File: src/rtl/mem_access_pkg.sv
// Shared types and constants for the mem_access stage: funct3 access codes,
// trap causes, FSM states and the reset PC.
package mem_access_pkg;

  localparam int XLEN   = 64;
  localparam int STRB_W = XLEN / 8;

  localparam logic [XLEN-1:0] PMEM_START = 64'h0000_0000_8000_0000;

  localparam logic [2:0] F3_B   = 3'b000;
  localparam logic [2:0] F3_H   = 3'b001;
  localparam logic [2:0] F3_W   = 3'b010;
  localparam logic [2:0] F3_D   = 3'b011;
  localparam logic [2:0] F3_BU  = 3'b100;
  localparam logic [2:0] F3_HU  = 3'b101;
  localparam logic [2:0] F3_WU  = 3'b110;
  localparam logic [2:0] F3_BAD = 3'b111;

  localparam logic [XLEN-1:0] CAUSE_LOAD_MISALIGN  = 64'd4;
  localparam logic [XLEN-1:0] CAUSE_LOAD_FAULT     = 64'd5;
  localparam logic [XLEN-1:0] CAUSE_STORE_MISALIGN = 64'd6;

  typedef enum logic [1:0] {
    ST_IDLE = 2'd0,
    ST_REQ  = 2'd1,
    ST_RESP = 2'd2,
    ST_DONE = 2'd3
  } state_t;

  // Offset bits that must be zero for a naturally aligned access of this size.
  function automatic logic [2:0] size_mask(input logic [1:0] size);
    case (size)
      2'd0:    size_mask = 3'b000;
      2'd1:    size_mask = 3'b001;
      2'd2:    size_mask = 3'b011;
      default: size_mask = 3'b111;
    endcase
  endfunction

endpackage

File: src/rtl/mem_access_align.sv
// Combinational lane logic: store strobes/data shift, load extraction and extension,
// misalignment detect (only reported when MEM_MISALIGN_TRAP_EN is defined).
module mem_access_align
  import mem_access_pkg::*;
(
  input  logic [2:0]        funct3_i,
  input  logic [2:0]        off_i,
  input  logic [XLEN-1:0]   sdata_i,
  input  logic [XLEN-1:0]   rdata_i,
  output logic [STRB_W-1:0] wstrb_o,
  output logic [XLEN-1:0]   wdata_o,
  output logic [XLEN-1:0]   ldata_o,
  output logic              misalign_o
);

  logic [2:0]        mask;
  logic [2:0]        eff_off;
  logic [5:0]        shamt;
  logic [STRB_W-1:0] base_strb;
  logic [XLEN-1:0]   rsh;

  always_comb begin
    mask    = size_mask(funct3_i[1:0]);
    // Aligning down is harmless in the trap build: a misaligned op never reaches the bus.
    eff_off = off_i & ~mask;
    shamt   = {eff_off, 3'b000};
`ifdef MEM_MISALIGN_TRAP_EN
    misalign_o = |(off_i & mask);
`else
    misalign_o = 1'b0;
`endif
    case (funct3_i[1:0])
      2'd0:    base_strb = 8'h01;
      2'd1:    base_strb = 8'h03;
      2'd2:    base_strb = 8'h0F;
      default: base_strb = 8'hFF;
    endcase
    wstrb_o = base_strb << eff_off;
    wdata_o = sdata_i << shamt;
    rsh     = rdata_i >> shamt;
    case (funct3_i)
      F3_B:    ldata_o = {{56{rsh[7]}},  rsh[7:0]};
      F3_H:    ldata_o = {{48{rsh[15]}}, rsh[15:0]};
      F3_W:    ldata_o = {{32{rsh[31]}}, rsh[31:0]};
      F3_D:    ldata_o = rsh;
      F3_BU:   ldata_o = {56'd0, rsh[7:0]};
      F3_HU:   ldata_o = {48'd0, rsh[15:0]};
      F3_WU:   ldata_o = {32'd0, rsh[31:0]};
      default: ldata_o = '0;
    endcase
  end

endmodule

File: src/rtl/mem_access.sv
// Memory-access stage: one load/store per instruction on a valid/ready bus, stalling upstream
// while outstanding. MEM_MISALIGN_TRAP_EN turns misaligned accesses into traps instead of aligning down.
module mem_access
  import mem_access_pkg::*;
(
  input  logic              clock,
  input  logic              reset,
  input  logic              load_i,
  input  logic              store_i,
  input  logic [2:0]        funct3_i,
  input  logic [XLEN-1:0]   aluout_i,
  input  logic [XLEN-1:0]   sdata_i,
  input  logic              wen_i,
  input  logic [4:0]        rd_i,
  input  logic              exception_i,
  input  logic [XLEN-1:0]   cause_i,
  input  logic [XLEN-1:0]   pc_i,
  output logic              dreq_valid_o,
  input  logic              dreq_ready_i,
  output logic              dreq_we_o,
  output logic [XLEN-1:0]   dreq_addr_o,
  output logic [XLEN-1:0]   dreq_wdata_o,
  output logic [STRB_W-1:0] dreq_wstrb_o,
  input  logic              drsp_valid_i,
  input  logic [XLEN-1:0]   drsp_rdata_i,
  output logic              stall_o,
  output logic              wen_o,
  output logic [4:0]        rd_o,
  output logic [XLEN-1:0]   wdata_o,
  output logic              exception_o,
  output logic [XLEN-1:0]   cause_o,
  output logic [XLEN-1:0]   pc_o
);

  state_t            state_q, state_d;
  logic              we_q, we_d;
  logic              wen_q, wen_d;
  logic [4:0]        rd_q, rd_d;
  logic [2:0]        funct3_q, funct3_d;
  logic [XLEN-1:0]   addr_q, addr_d;
  logic [XLEN-1:0]   wdata_q, wdata_d;
  logic [STRB_W-1:0] wstrb_q, wstrb_d;
  logic [XLEN-1:0]   pc_q, pc_d;
  logic [XLEN-1:0]   rdata_q, rdata_d;

  logic              idle;
  logic              mem_op;
  logic              load_fault;
  logic              trap_misalign;
  logic [2:0]        al_funct3;
  logic [2:0]        al_off;
  logic [STRB_W-1:0] al_wstrb;
  logic [XLEN-1:0]   al_wdata;
  logic [XLEN-1:0]   al_ldata;
  logic              al_misalign;

  assign idle          = (state_q == ST_IDLE);
  assign mem_op        = (load_i | store_i) & ~exception_i;
  assign load_fault    = mem_op & load_i & (funct3_i == F3_BAD);
  assign trap_misalign = mem_op & ~load_fault & al_misalign;

  // One lane unit: fed by the incoming op while idle, by the captured op afterwards.
  assign al_funct3 = idle ? funct3_i      : funct3_q;
  assign al_off    = idle ? aluout_i[2:0] : addr_q[2:0];

  mem_access_align u_align (
    .funct3_i   (al_funct3),
    .off_i      (al_off),
    .sdata_i    (sdata_i),
    .rdata_i    (drsp_rdata_i),
    .wstrb_o    (al_wstrb),
    .wdata_o    (al_wdata),
    .ldata_o    (al_ldata),
    .misalign_o (al_misalign)
  );

  always_comb begin
    state_d  = state_q;
    we_d     = we_q;
    wen_d    = wen_q;
    rd_d     = rd_q;
    funct3_d = funct3_q;
    addr_d   = addr_q;
    wdata_d  = wdata_q;
    wstrb_d  = wstrb_q;
    pc_d     = pc_q;
    rdata_d  = rdata_q;
    case (state_q)
      ST_IDLE: begin
        if (mem_op && !load_fault && !trap_misalign) begin
          we_d     = ~load_i;
          wen_d    = wen_i & load_i;
          rd_d     = rd_i;
          funct3_d = funct3_i;
          addr_d   = aluout_i;
          wdata_d  = al_wdata;
          wstrb_d  = load_i ? '0 : al_wstrb;
          pc_d     = pc_i;
          state_d  = ST_REQ;
        end
      end
      ST_REQ: begin
        if (dreq_ready_i) state_d = ST_RESP;
      end
      ST_RESP: begin
        if (drsp_valid_i) begin
          rdata_d = al_ldata;
          state_d = ST_DONE;
        end
      end
      default: state_d = ST_IDLE;
    endcase
  end

  // Outputs are forced to their reset values while reset is held, so an access is dropped at once.
  always_comb begin
    dreq_valid_o = 1'b0;
    dreq_we_o    = 1'b0;
    dreq_addr_o  = '0;
    dreq_wdata_o = '0;
    dreq_wstrb_o = '0;
    stall_o      = 1'b0;
    wen_o        = 1'b0;
    rd_o         = '0;
    wdata_o      = '0;
    exception_o  = 1'b0;
    cause_o      = '0;
    pc_o         = PMEM_START;
    if (reset) begin
      case (state_q)
        ST_IDLE: begin
          rd_o    = rd_i;
          pc_o    = pc_i;
          wdata_o = aluout_i;
          if (load_fault) begin
            exception_o = 1'b1;
            cause_o     = CAUSE_LOAD_FAULT;
          end else if (trap_misalign) begin
            exception_o = 1'b1;
            cause_o     = load_i ? CAUSE_LOAD_MISALIGN : CAUSE_STORE_MISALIGN;
          end else if (mem_op) begin
            stall_o = 1'b1;
          end else begin
            wen_o       = wen_i;
            exception_o = exception_i;
            cause_o     = cause_i;
          end
        end
        ST_REQ: begin
          dreq_valid_o = 1'b1;
          dreq_we_o    = we_q;
          dreq_addr_o  = {addr_q[XLEN-1:3], 3'b000};
          dreq_wdata_o = wdata_q;
          dreq_wstrb_o = wstrb_q;
          stall_o      = 1'b1;
          rd_o         = rd_q;
          pc_o         = pc_q;
        end
        ST_RESP: begin
          stall_o = 1'b1;
          rd_o    = rd_q;
          pc_o    = pc_q;
        end
        default: begin
          wen_o   = wen_q;
          rd_o    = rd_q;
          wdata_o = rdata_q;
          pc_o    = pc_q;
        end
      endcase
    end
  end

  always_ff @(posedge clock or negedge reset) begin
    if (!reset) begin
      state_q  <= ST_IDLE;
      we_q     <= 1'b0;
      wen_q    <= 1'b0;
      rd_q     <= '0;
      funct3_q <= '0;
      addr_q   <= '0;
      wdata_q  <= '0;
      wstrb_q  <= '0;
      pc_q     <= PMEM_START;
      rdata_q  <= '0;
    end else begin
      state_q  <= state_d;
      we_q     <= we_d;
      wen_q    <= wen_d;
      rd_q     <= rd_d;
      funct3_q <= funct3_d;
      addr_q   <= addr_d;
      wdata_q  <= wdata_d;
      wstrb_q  <= wstrb_d;
      pc_q     <= pc_d;
      rdata_q  <= rdata_d;
    end
  end

endmodule

File: config.mk
export PLATFORM = ihp-sg13g2
export DESIGN_NAME = mem_access
export DESIGN_NICKNAME = d
export VERILOG_FILES = /design/src/rtl/mem_access_pkg.sv /design/src/rtl/mem_access_align.sv /design/src/rtl/mem_access.sv
export SDC_FILE = /design/constraint.sdc
export NUM_CORES = 1
export LEC_CHECK = 0
export BUFFER_PORTS_ARGS = -buffer_cell sg13g2_buf_2
export CORE_ASPECT_RATIO = 2
export CORE_MARGIN = 20
export CORE_UTILIZATION = 55
export CTS_BUF_LIST = sg13g2_buf_16
export DETAILED_ROUTE_END_ITERATION = 10
export PLACE_DENSITY_LB_ADDON = 0.3
export SYNTH_ARGS = -nofsm -noshare
export SYNTH_HDL_FRONTEND = slang
export SYNTH_SLANG_ARGS = --single-unit
File: constraint.sdc
create_clock -name clock -period 3.1 [get_ports clock]
set_input_delay 0.62 -clock clock [delete_from_list [all_inputs] [get_ports clock]]
set_output_delay 0.62 -clock clock [all_outputs]
set_load 0.02 [all_outputs]
# Yosys cells after proc, flatten, opt, wreduce, memory -nomap -nowiden
# Cells that the tools add are included.
totals:
  regBits: 276
  latch_bits: 0
  ramBits: 0
  romBits: 0
  inputBits: 336
  out_inout_bits: 338
  elab_cells: 87
  mem_count: 0
op_classes:
  add_sub_neg: 0
  multipliers: 0
  div: 0
  n_lt_le_gt_ge: 0
  n_eq_ne: 14
  shifts: 3
  mux: 42
  n_bitwise: 9
  n_reduce_logical: 9
ops:
  columns: ["operator", "count"]
  rows:
  - ["$mux W64", 11]
  - ["$pmux W64 S7", 1]
  - ["$pmux W64 S2", 1]
  - ["$shl A64 B6 Y64", 1]
  - ["$shr A64 B6 Y64", 1]
  - ["$mux W8", 3]
  - ["$pmux W8 S3", 1]
  - ["$mux W1", 14]
  - ["$eq A3 B3 Y1 const B", 4]
  - ["$mux W5", 2]
  - ["$pmux W3 S3", 1]
  - ["$shl A8 B3 Y8", 1]
  - ["$eq A3 B2 Y1 const B", 2]
  - ["$mux W2", 3]
  - ["$mux W3", 2]
  - ["$pmux W2 S3", 1]
  - ["$and A1 B1 Y1", 4]
  - ["$eq A2 B1 Y1 const B", 2]
  - ["$eq A2 B2 Y1 const B", 2]
  - ["$logic_not A2 Y1", 2]
  - ["$ne A2 B2 Y1 const B", 2]
  - ["$pmux W1 S2", 2]
  - ["$reduce_and A2 Y1", 2]
  - ["$and A3 B3 Y3", 1]
  - ["other kinds (10)", 11]

# Depth between registers and ports, before layout
# Gate-level depths: netlist of run 1.
depth:
  word_depth: 8
  mapped_depth: 14
  depth_no_buf: 7

# By module
# From an unflattened synthesis of run 1, not the netlist that was laid out.
hier_totals:
  cells_unflattened: 1903
  hier_area_um2: 32913.9
modules_own_cells:
  columns: ["module", "n_inst", "cells_each", "area_each_um2", "seq_area_each_um2"]
  rows:
  - ["mem_access", 1, 1166, 24961.9, 13520.9]
  - ["mem_access_align", 1, 737, 7952.0, 0.0]

# Worst setup path before layout of run 1
# No wires, ideal clock.
synth_timing:
  path_type: "input -> register"
  startpoint: "input funct3_i[1]"
  endpoint: "register rdata_q[43]"
  setup_time_ns: 0.128
  arrival_ns: 1.973
  t_required_ns: 2.972
  setup_slack_ns: 0.999
  path_stages: 13
  n_path_buf: 6
  path_cell_list: "buf_2 nand2_1 mux2_1 buf_4 and2_1 buf_4 mux4_1 a221oi_1 and4_1 buf_8 buf_16 buf_16 a22oi_1"
synth_between:
  elab_chain_len: 7
  elab_cells_between_ends: 16
  cone_classes: "eq/ne: 8; shift: 1; mux: 3; bitwise: 2; reduce/logical: 2"
synth_lines:
  columns: ["element", "line", "rtl"]
  rows:
  - ["from (decl)", "mem_access.sv:10", "input logic [2:0] funct3_i,"]
  - ["$mux W3 (*)", "mem_access.sv:63", "assign al_funct3 = idle ? funct3_i : funct3_q;"]
  - ["$eq A2 B2 Y1, or another cell as far along", "mem_access_pkg.sv:32", "case (size)"]
  - ["$pmux W3 S3", "mem_access_pkg.sv:32", null]
  - ["$not A3 Y3", "mem_access_align.sv:25", "eff_off = off_i & ~mask;"]
  - ["$and A3 B3 Y3", "mem_access_align.sv:25", null]
  - ["$shr A64 B6 Y64", "mem_access_align.sv:40", "rsh = rdata_i >> shamt;"]
  - ["$pmux W64 S7 (*)", "mem_access_align.sv:41", "case (funct3_i)"]
  - ["to (signal assigned)", "mem_access.sv:196", "rdata_q <= rdata_d;"]
  - ["to (decl)", "mem_access.sv:44", "logic [XLEN-1:0] rdata_q, rdata_d;"]
# Mark *: on every way between the ends. The rest lies on a longest branch, timed or not.
# A chain may end at the register's enable or synchronous reset.

# Worst setup path after layout of run 1
layout_timing:
  startpoint: "register state_q[0]"
  endpoint: "output pc_o[18]"
layout_between:
  elab_chain_len: 3
layout_lines:
  columns: ["element", "line", "rtl"]
  rows:
  - ["from (decl)", "mem_access.sv:35", "state_t state_q, state_d;"]
  - ["from (signal assigned)", "mem_access.sv:187", "state_q <= state_d;"]
  - ["$logic_not A2 Y1", "mem_access.sv:130", "case (state_q)"]
  - ["$mux W64", "mem_access.sv:130", null]
  - ["$mux W64", "mem_access.sv:129", "if (reset) begin"]
  - ["to (decl)", "mem_access.sv:32", "output logic [XLEN-1:0] pc_o"]
# Every way passes these cells.

==> flow_summary.json, run 1 <==
{
  "status": "finished clean",
  "synth_area_um2": 30900,
  "cts_resized": 0,
  "cpMostUsedCell": "buf_1",
  "tritoncts": "built",
  "setup.worst_path.class": "reg2out",
  "p_clk_share_pct": 18.2,
  "cp.depth": 8,
  "internal-power_mw": 13.0,
  "fanout_violations": 0,
  "die_x_um": 208,
  "clockBufferDepth": 3,
  "synth_area_leaders": "dfrbpq_1 44%, mux2_1 15%, and2_1 8.3%",
  "clock_skew_ns": 0.00641,
  "setup_tns_ns": 0,
  "yosysSeqAreaShare_pct": 43.8,
  "grt_usage_pct": 16.0,
  "rows": 87,
  "synth_top_area_share_pct": 43.8,
  "grt_max_degree": 9,
  "grt_use_metal2_pct": 38.4,
  "cp_top_family": "buffers and inverters",
  "vias_per_cell": 6.50,
  "relSlewSlack_pct": 73.9,
  "numClockSinks": 276,
  "nets": 2924,
  "yosysTopAreaCell": "dfrbpq_1",
  "cpPeakStageDelay_ns": 0.27,
  "syn_inst": 1781,
  "max_freq_mhz": 373,
  "min_period_ns": 2.68,
  "area_delta_synth_final_pct": 28.6,
  "power.switching_mw": 5.71,
  "ys_seq_elements": 276,
  "hpwl_um": 82000,
  "period_share_pct": 86.5,
  "drv_slew": 0,
  "start_util_pct": 56.2,
  "p_per_area_nw_per_um2": 472,
  "gp_congestion": 0.703,
  "setup_slack_ns": 0.420,
  "n_antenna_cell": 0,
  "wirelength_um": 97000,
  "grt.metal4_usage_pct": 1.99,
  "coreArea_um2": 54900,
  "route.vias.total": 16800,
  "r2r_cells": 11,
  "htreeDepth": 3,
  "io_pins": 674,
  "grt_util_metal3_pct": 24.9,
  "rrSetupSlack_ns": 0.75,
  "taps": 0,
  "cp-startpoint": "state_q[0]",
  "cap_violations": 0,
  "hold_buffers": 0,
  "cts-root-buf": "buf_16",
  "power_frac_seq_pct": 42.0,
  "ir_drop_mv": 11.6,
  "rr_startpoint": "state_q[0]",
  "dieArea_um2": 77900,
  "finalSetupViolCount": 0,
  "synth_area_per_cell_um2": 17.3,
  "p_leak_nw": 1280,
  "cp_max_fo": 8,
  "sw_frac_of_total_pct": 30.4,
  "hold_path_class": "reg2reg",
  "yosysUniqueCellTypes": 27,
  "worstPathRequired_ns": 2.48,
  "r2r-end": "rdata_q[8]",
  "worst-path-buf-inv": 5,
  "grt_pass1_wl_um": 138000,
  "cts_setup_buffers": 0,
  "antenna_left": 0,
  "crit_path_end_kind": "primary output",
  "clock_latency_ns": 0.27,
  "route.detailed.drc": 0,
  "wl_per_cell_um": 37.4,
  "busiest_layer": "Metal2",
  "yosysWarnings": 1,
  "tightest_slew_ns": 0.655,
  "die_y_um": 375,
  "dp_slack_ns": 0.560,
  "numCtsBuffers": 44,
  "crit_chain": "or2_1 > buf_1 > buf_1 > buf_1 > buf_1 > mux2_1 > and2_1 > buf_2",
  "crit_arrival_ns": 2.06,
  "drive_gt1_share_pct": 28.9,
  "postPlaceCellArea_um2": 37500,
  "final_util_pct": 72.3,
  "design_area_um2": 39700,
  "crit_slowest_cell": "buf_1",
  "power_frac_comb_pct": 39.8,
  "crit_path_start_kind": "flip-flop",
  "first_global_vias": 16900,
  "portBuffers": 670,
  "rsz0062_at_grt": "no",
  "first_iter_violations": 1445,
  "antenna_found_initial": 0,
  "hold_viol": 0,
  "drt_pass1_iterations": 5,
  "overflow": 0,
  "critPathCapture": "pc_o[18]",
  "clkTransAtPathRegs_ns": 0.02
}
==> worst min-delay path by stage <==
stage | to | slack [ns] | cells past startpoint | start
floorplan | wdata_q[0] | 0.26 | 2 | wdata_q[0]
global placement | pc_q[31] | 0.27 | 2 | pc_q[31]
CTS | wdata_q[40] | 0.28 | 2 | wdata_q[40]
detailed placement | wdata_q[40] | 0.27 | 2 | wdata_q[40]
finish | wdata_q[40] | 0.28 | 2 | wdata_q[40]
global route | wdata_q[40] | 0.30 | 2 | wdata_q[40]
==> cells in the mapped netlist <==
cell type,n
and2_1,281
nand2b_1,18
buf_2,37
mux2_1,258
dfrbpq_1,276
tielo,1
or2_1,4
nor2b_1,5
a221oi_1,4
a21oi_1,27
o21ai_1,114
inv_1,171
buf_8,8
mux4_1,63
nor4_1,6
a22oi_1,175
buf_4,10
and4_1,1
nor2_1,30
nand2_1,118
buf_16,3
nor3_1,6
a21o_1,8
nand4_1,8
nand3_1,16
and3_1,1
buf_1,132
==> sequential cells by signal, summed over array words and instances, names as in the netlist, 2 cells and up <==
name,count
pc_q,64
funct3_q,3
rdata_q,64
rd_q,5
wstrb_q,8
state_q,2
wdata_q,64
addr_q,64
==> placed cells by master, fill, tap and decap left out, drive strengths merged, types with 30 or more instances in the layout <==
| master | instances |
|---|---|
| buf | 998 |
| and2 | 281 |
| dfrbpq | 276 |
| mux2 | 258 |
| a22oi | 175 |
| inv | 172 |
| nand2 | 118 |
| o21ai | 114 |
| mux4 | 63 |
| nor2 | 30 |
==> power by group through the flow <==
stage	Sequential [mW]	Clock, mW	Combinational [mW]
after floorplan	7.58	0	5.25
after global placement	7.84	0	7.17
after detailed placement	7.90	0	7.31
after CTS	7.88	3.42	7.38
after global routing	8.00	3.54	7.97
final	7.87	3.41	7.46
==> final cells by class <==
cell class	count	area (µm²)
Multi-Input combinational cell	1143	14700
Clock buffer	49	2220
Clock inverter	1	10.9
Tie cell	3	21.8
Inverter	171	931
Fill cell	2459	15200
Timing Repair Buffer	949	8340
Sequential cell	276	13500
==> metrics by stage <==
| step | hold WS (ns) | total power [mW] | cells |
|---|---|---|---|
| floorplan | 0.262 | 12.8 | 1783 |
| global placement | 0.272 | 15.0 | 2542 |
| detailed placement | 0.275 | 15.2 | 2542 |
| CTS | 0.282 | 18.7 | 2592 |
| global route | 0.299 | 19.5 | 2592 |
| finish | 0.282 | 18.8 | 2592 |
==> worst register-to-register path, stage by stage, from the launching register on <==
cell and delay [ns]:
dfrbpq_1 0.26, or2_1 0.13, buf_1 0.18, buf_1 0.20
mux2_1 0.29, buf_1 0.15, nor3_1 0.16, buf_1 0.24
a22oi_1 0.17, nand2_1 0.07, nand4_1 0.24, a22oi_1 0.12
==> logic make-up (layout without fill, tap and decap cells) <==
group	after synthesis	after routing	share of synthesized area, %
flops	276	276	43.8
compound gates	328	328	10.8
buf+inv	361	1170	8.72
simple gates	494	494	13.8
mux	321	321	22.9
other cells	1	3	0.0235
==> layer usage <==
metal | wire length (µm) | vias up | part of all wire, %
Metal5 | 17 | - | 0.018
Metal2 | 45000 | 7926 | 46
Metal3 | 44000 | 867 | 45
Metal1 | - | 8035 | -
Metal4 | 8040 | 8 | 8.3
No activity file was read; power rests on OpenSTA's default activity.
==> run 2: changes to the inputs <==
Settings changed: BUFFER_PORTS_ARGS -buffer_cell sg13g2_buf_2 to -buffer_cell sg13g2_buf_4, CORE_MARGIN 20 to unset, SYNTH_HIERARCHICAL set to 1.
==> flow_summary.json, run 2 <==
{
  "status": "finished clean",
  "cap_violations": 0,
  "period_share_pct": 87.1,
  "wl_metal3_um": 42700,
  "p_per_area_nw_per_um2": 450,
  "htreeDepth": 3,
  "cp-startpoint": "state_q[0]",
  "r2r-end": "wdata_q[54]",
  "grt_max_degree": 9,
  "synth_area_um2": 32900,
  "first_iter_violations": 1617,
  "rsz0062_at_grt": "no",
  "hold_path_end": "we_q",
  "ys.flop_type": "dfrbpq_1",
  "design_area_um2": 44800,
  "hold_viol": 0,
  "io_pins": 674,
  "cts_setup_buffers": 0,
  "power_mw": 20.2,
  "final_util_pct": 75.6,
  "final_common_cell": "buf_4",
  "synth_top_area_share_pct": 41.1,
  "drv_slew": 0,
  "vias_per_cell": 6.61,
  "mostFrequentLayoutCells": "672 x buf_4, 428 x mux2_1, 290 x and2_1",
  "antenna_left": 0,
  "fanout_violations": 0,
  "finalSetupViolCount": 0,
  "route.vias.total": 18000,
  "ir_drop_mv": 18.4,
  "numCtsBuffers": 44,
  "yosysTopAreaCell": "dfrbpq_1",
  "clockBufferDepth": 3,
  "synth_area_leaders": "dfrbpq_1 41%, mux2_1 24%, and2_1 8.0%",
  "yosysUniqueCellTypes": 34,
  "yosysSeqAreaShare_pct": 41.1,
  "cp_max_fo": 8,
  "drt_pass1_iterations": 5,
  "first_global_vias": 17400,
  "syn_inst": 1903,
  "clock_skew_ns": 0.00858,
  "crit_arrival_ns": 2.08,
  "gp_congestion": 0.683,
  "crit_path_start_kind": "flip-flop",
  "taps": 0,
  "hold_buffers": 0,
  "tightest_slew_ns": 0.468,
  "grt_usage_pct": 16.8,
  "tritoncts": "built",
  "area_delta_synth_final_pct": 36.1,
  "hpwl_um": 90200,
  "min_period_ns": 2.70,
  "synth_most_common_cell": "mux2_1",
  "p_leak_nw": 1360,
  "die_y_um": 381,
  "synth_area_per_cell_um2": 17.3,
  "wl_metal4_um": 11000,
  "nets": 3060,
  "hold_start": "we_q",
  "route.detailed.drc": 0,
  "ys_seq_elements": 276,
  "worstPathRequired_ns": 2.48,
  "die_x_um": 208,
  "coreArea_um2": 59300,
  "yosysWarnings": 4,
  "holdPathStages": 2,
  "max_freq_mhz": 370,
  "clkTransAtPathRegs_ns": 0.02,
  "start_util_pct": 55.5,
  "overflow": 0,
  "netlist_top_cells_count": "428 x mux2_1, 290 x and2_1, 276 x dfrbpq_1, 126 x nand2_1, 125 x a22oi_1",
  "setup.worst_path.class": "reg2out",
  "clock_latency_ns": 0.27,
  "wl_per_cell_um": 38.4,
  "cts-root-buf": "buf_16",
  "rows": 91,
  "metal2_length_um": 51100,
  "setup_tns_ns": 0,
  "cts_resized": 0,
  "relSlewSlack_pct": 81.3,
  "wirelength_um": 105000,
  "grt_pass1_wl_um": 147000,
  "drive_gt1_share_pct": 28.7,
  "r2r_cells": 12,
  "rrSetupSlack_ns": 0.61,
  "highest_layer": "Metal5",
  "dieArea_um2": 79200,
  "n_antenna_cell": 0,
  "numClockSinks": 276,
  "crit_path_end_kind": "primary output",
  "rr_startpoint": "state_q[0]",
  "hold_path_class": "reg2reg",
  "portBuffers": 670,
  "antenna_found_initial": 0,
  "postPlaceCellArea_um2": 42600
}
run 2: power breakdown:
| part | switching (mW) | internal [mW] | total, mW |
|---|---|---|---|
| registers | 0.640 | 7.13 | 7.77 |
| clock network | 1.10 | 2.30 | 3.40 |
| logic | 4.66 | 4.34 | 9.00 |
| total | 6.40 | 13.8 | 20.2 |
run 2: how the worst max path moves through the flow:
stage,cells after the start,endpoint
finish,8,cause_o[5]
floorplan,16,rdata_q[41]
global placement,11,wdata_q[46]
CTS,8,cause_o[59]
global route,8,cause_o[53]
detailed placement,8,cause_o[5]
run 2: cell type report:
cell class / instances / area, µm²
Clock inverter: 1 / 10.9
Multi-Input combinational cell: 1341 / 16600
Timing Repair Buffer: 950 / 11800
Sequential cell: 276 / 13500
Fill cell: 2430 / 14500
Tie cell: 4 / 29.0
Inverter: 107 / 584
Clock buffer: 49 / 2220
run 2: critical path, stage by stage (launching register included):
cell and delay (ns):
dfrbpq_1 0.21, nor2_2 0.19, buf_1 0.24, nand2_1 0.22
nor2_1 0.33, buf_1 0.22, buf_1 0.18, and2_1 0.13
buf_4 0.10
run 2: logic make-up (layout without fill, tap and decap cells):
logic type | after synthesis | in the layout | share of synthesized area [%]
AOI/OAI and AO/OA | 309 | 309 | 9.50
other | 2 | 4 | 0.0441
muxes | 443 | 443 | 25.3
DFF | 276 | 276 | 41.1
buffers and inverters | 284 | 1107 | 8.47
and+or+nand+nor | 589 | 589 | 15.6
run 2: metal layers:
layer   vias up  global-route usage, %
Metal1     8443                      -
Metal2     8451                   42.7
Metal3     1115                   23.6
Metal4       16                   3.05
Metal5        -                      0
run 2: through the flow:
stage	hold WS, ns	instances	setup slack (ns)
5_1_grt	0.306	2728	0.174
2_1_floorplan	0.261	1905	0.974
4_1_cts	0.286	2728	0.390
3_3_place_gp	0.273	2677	0.673
6_report	0.286	2728	0.399
3_5_place_dp	0.278	2678	0.637
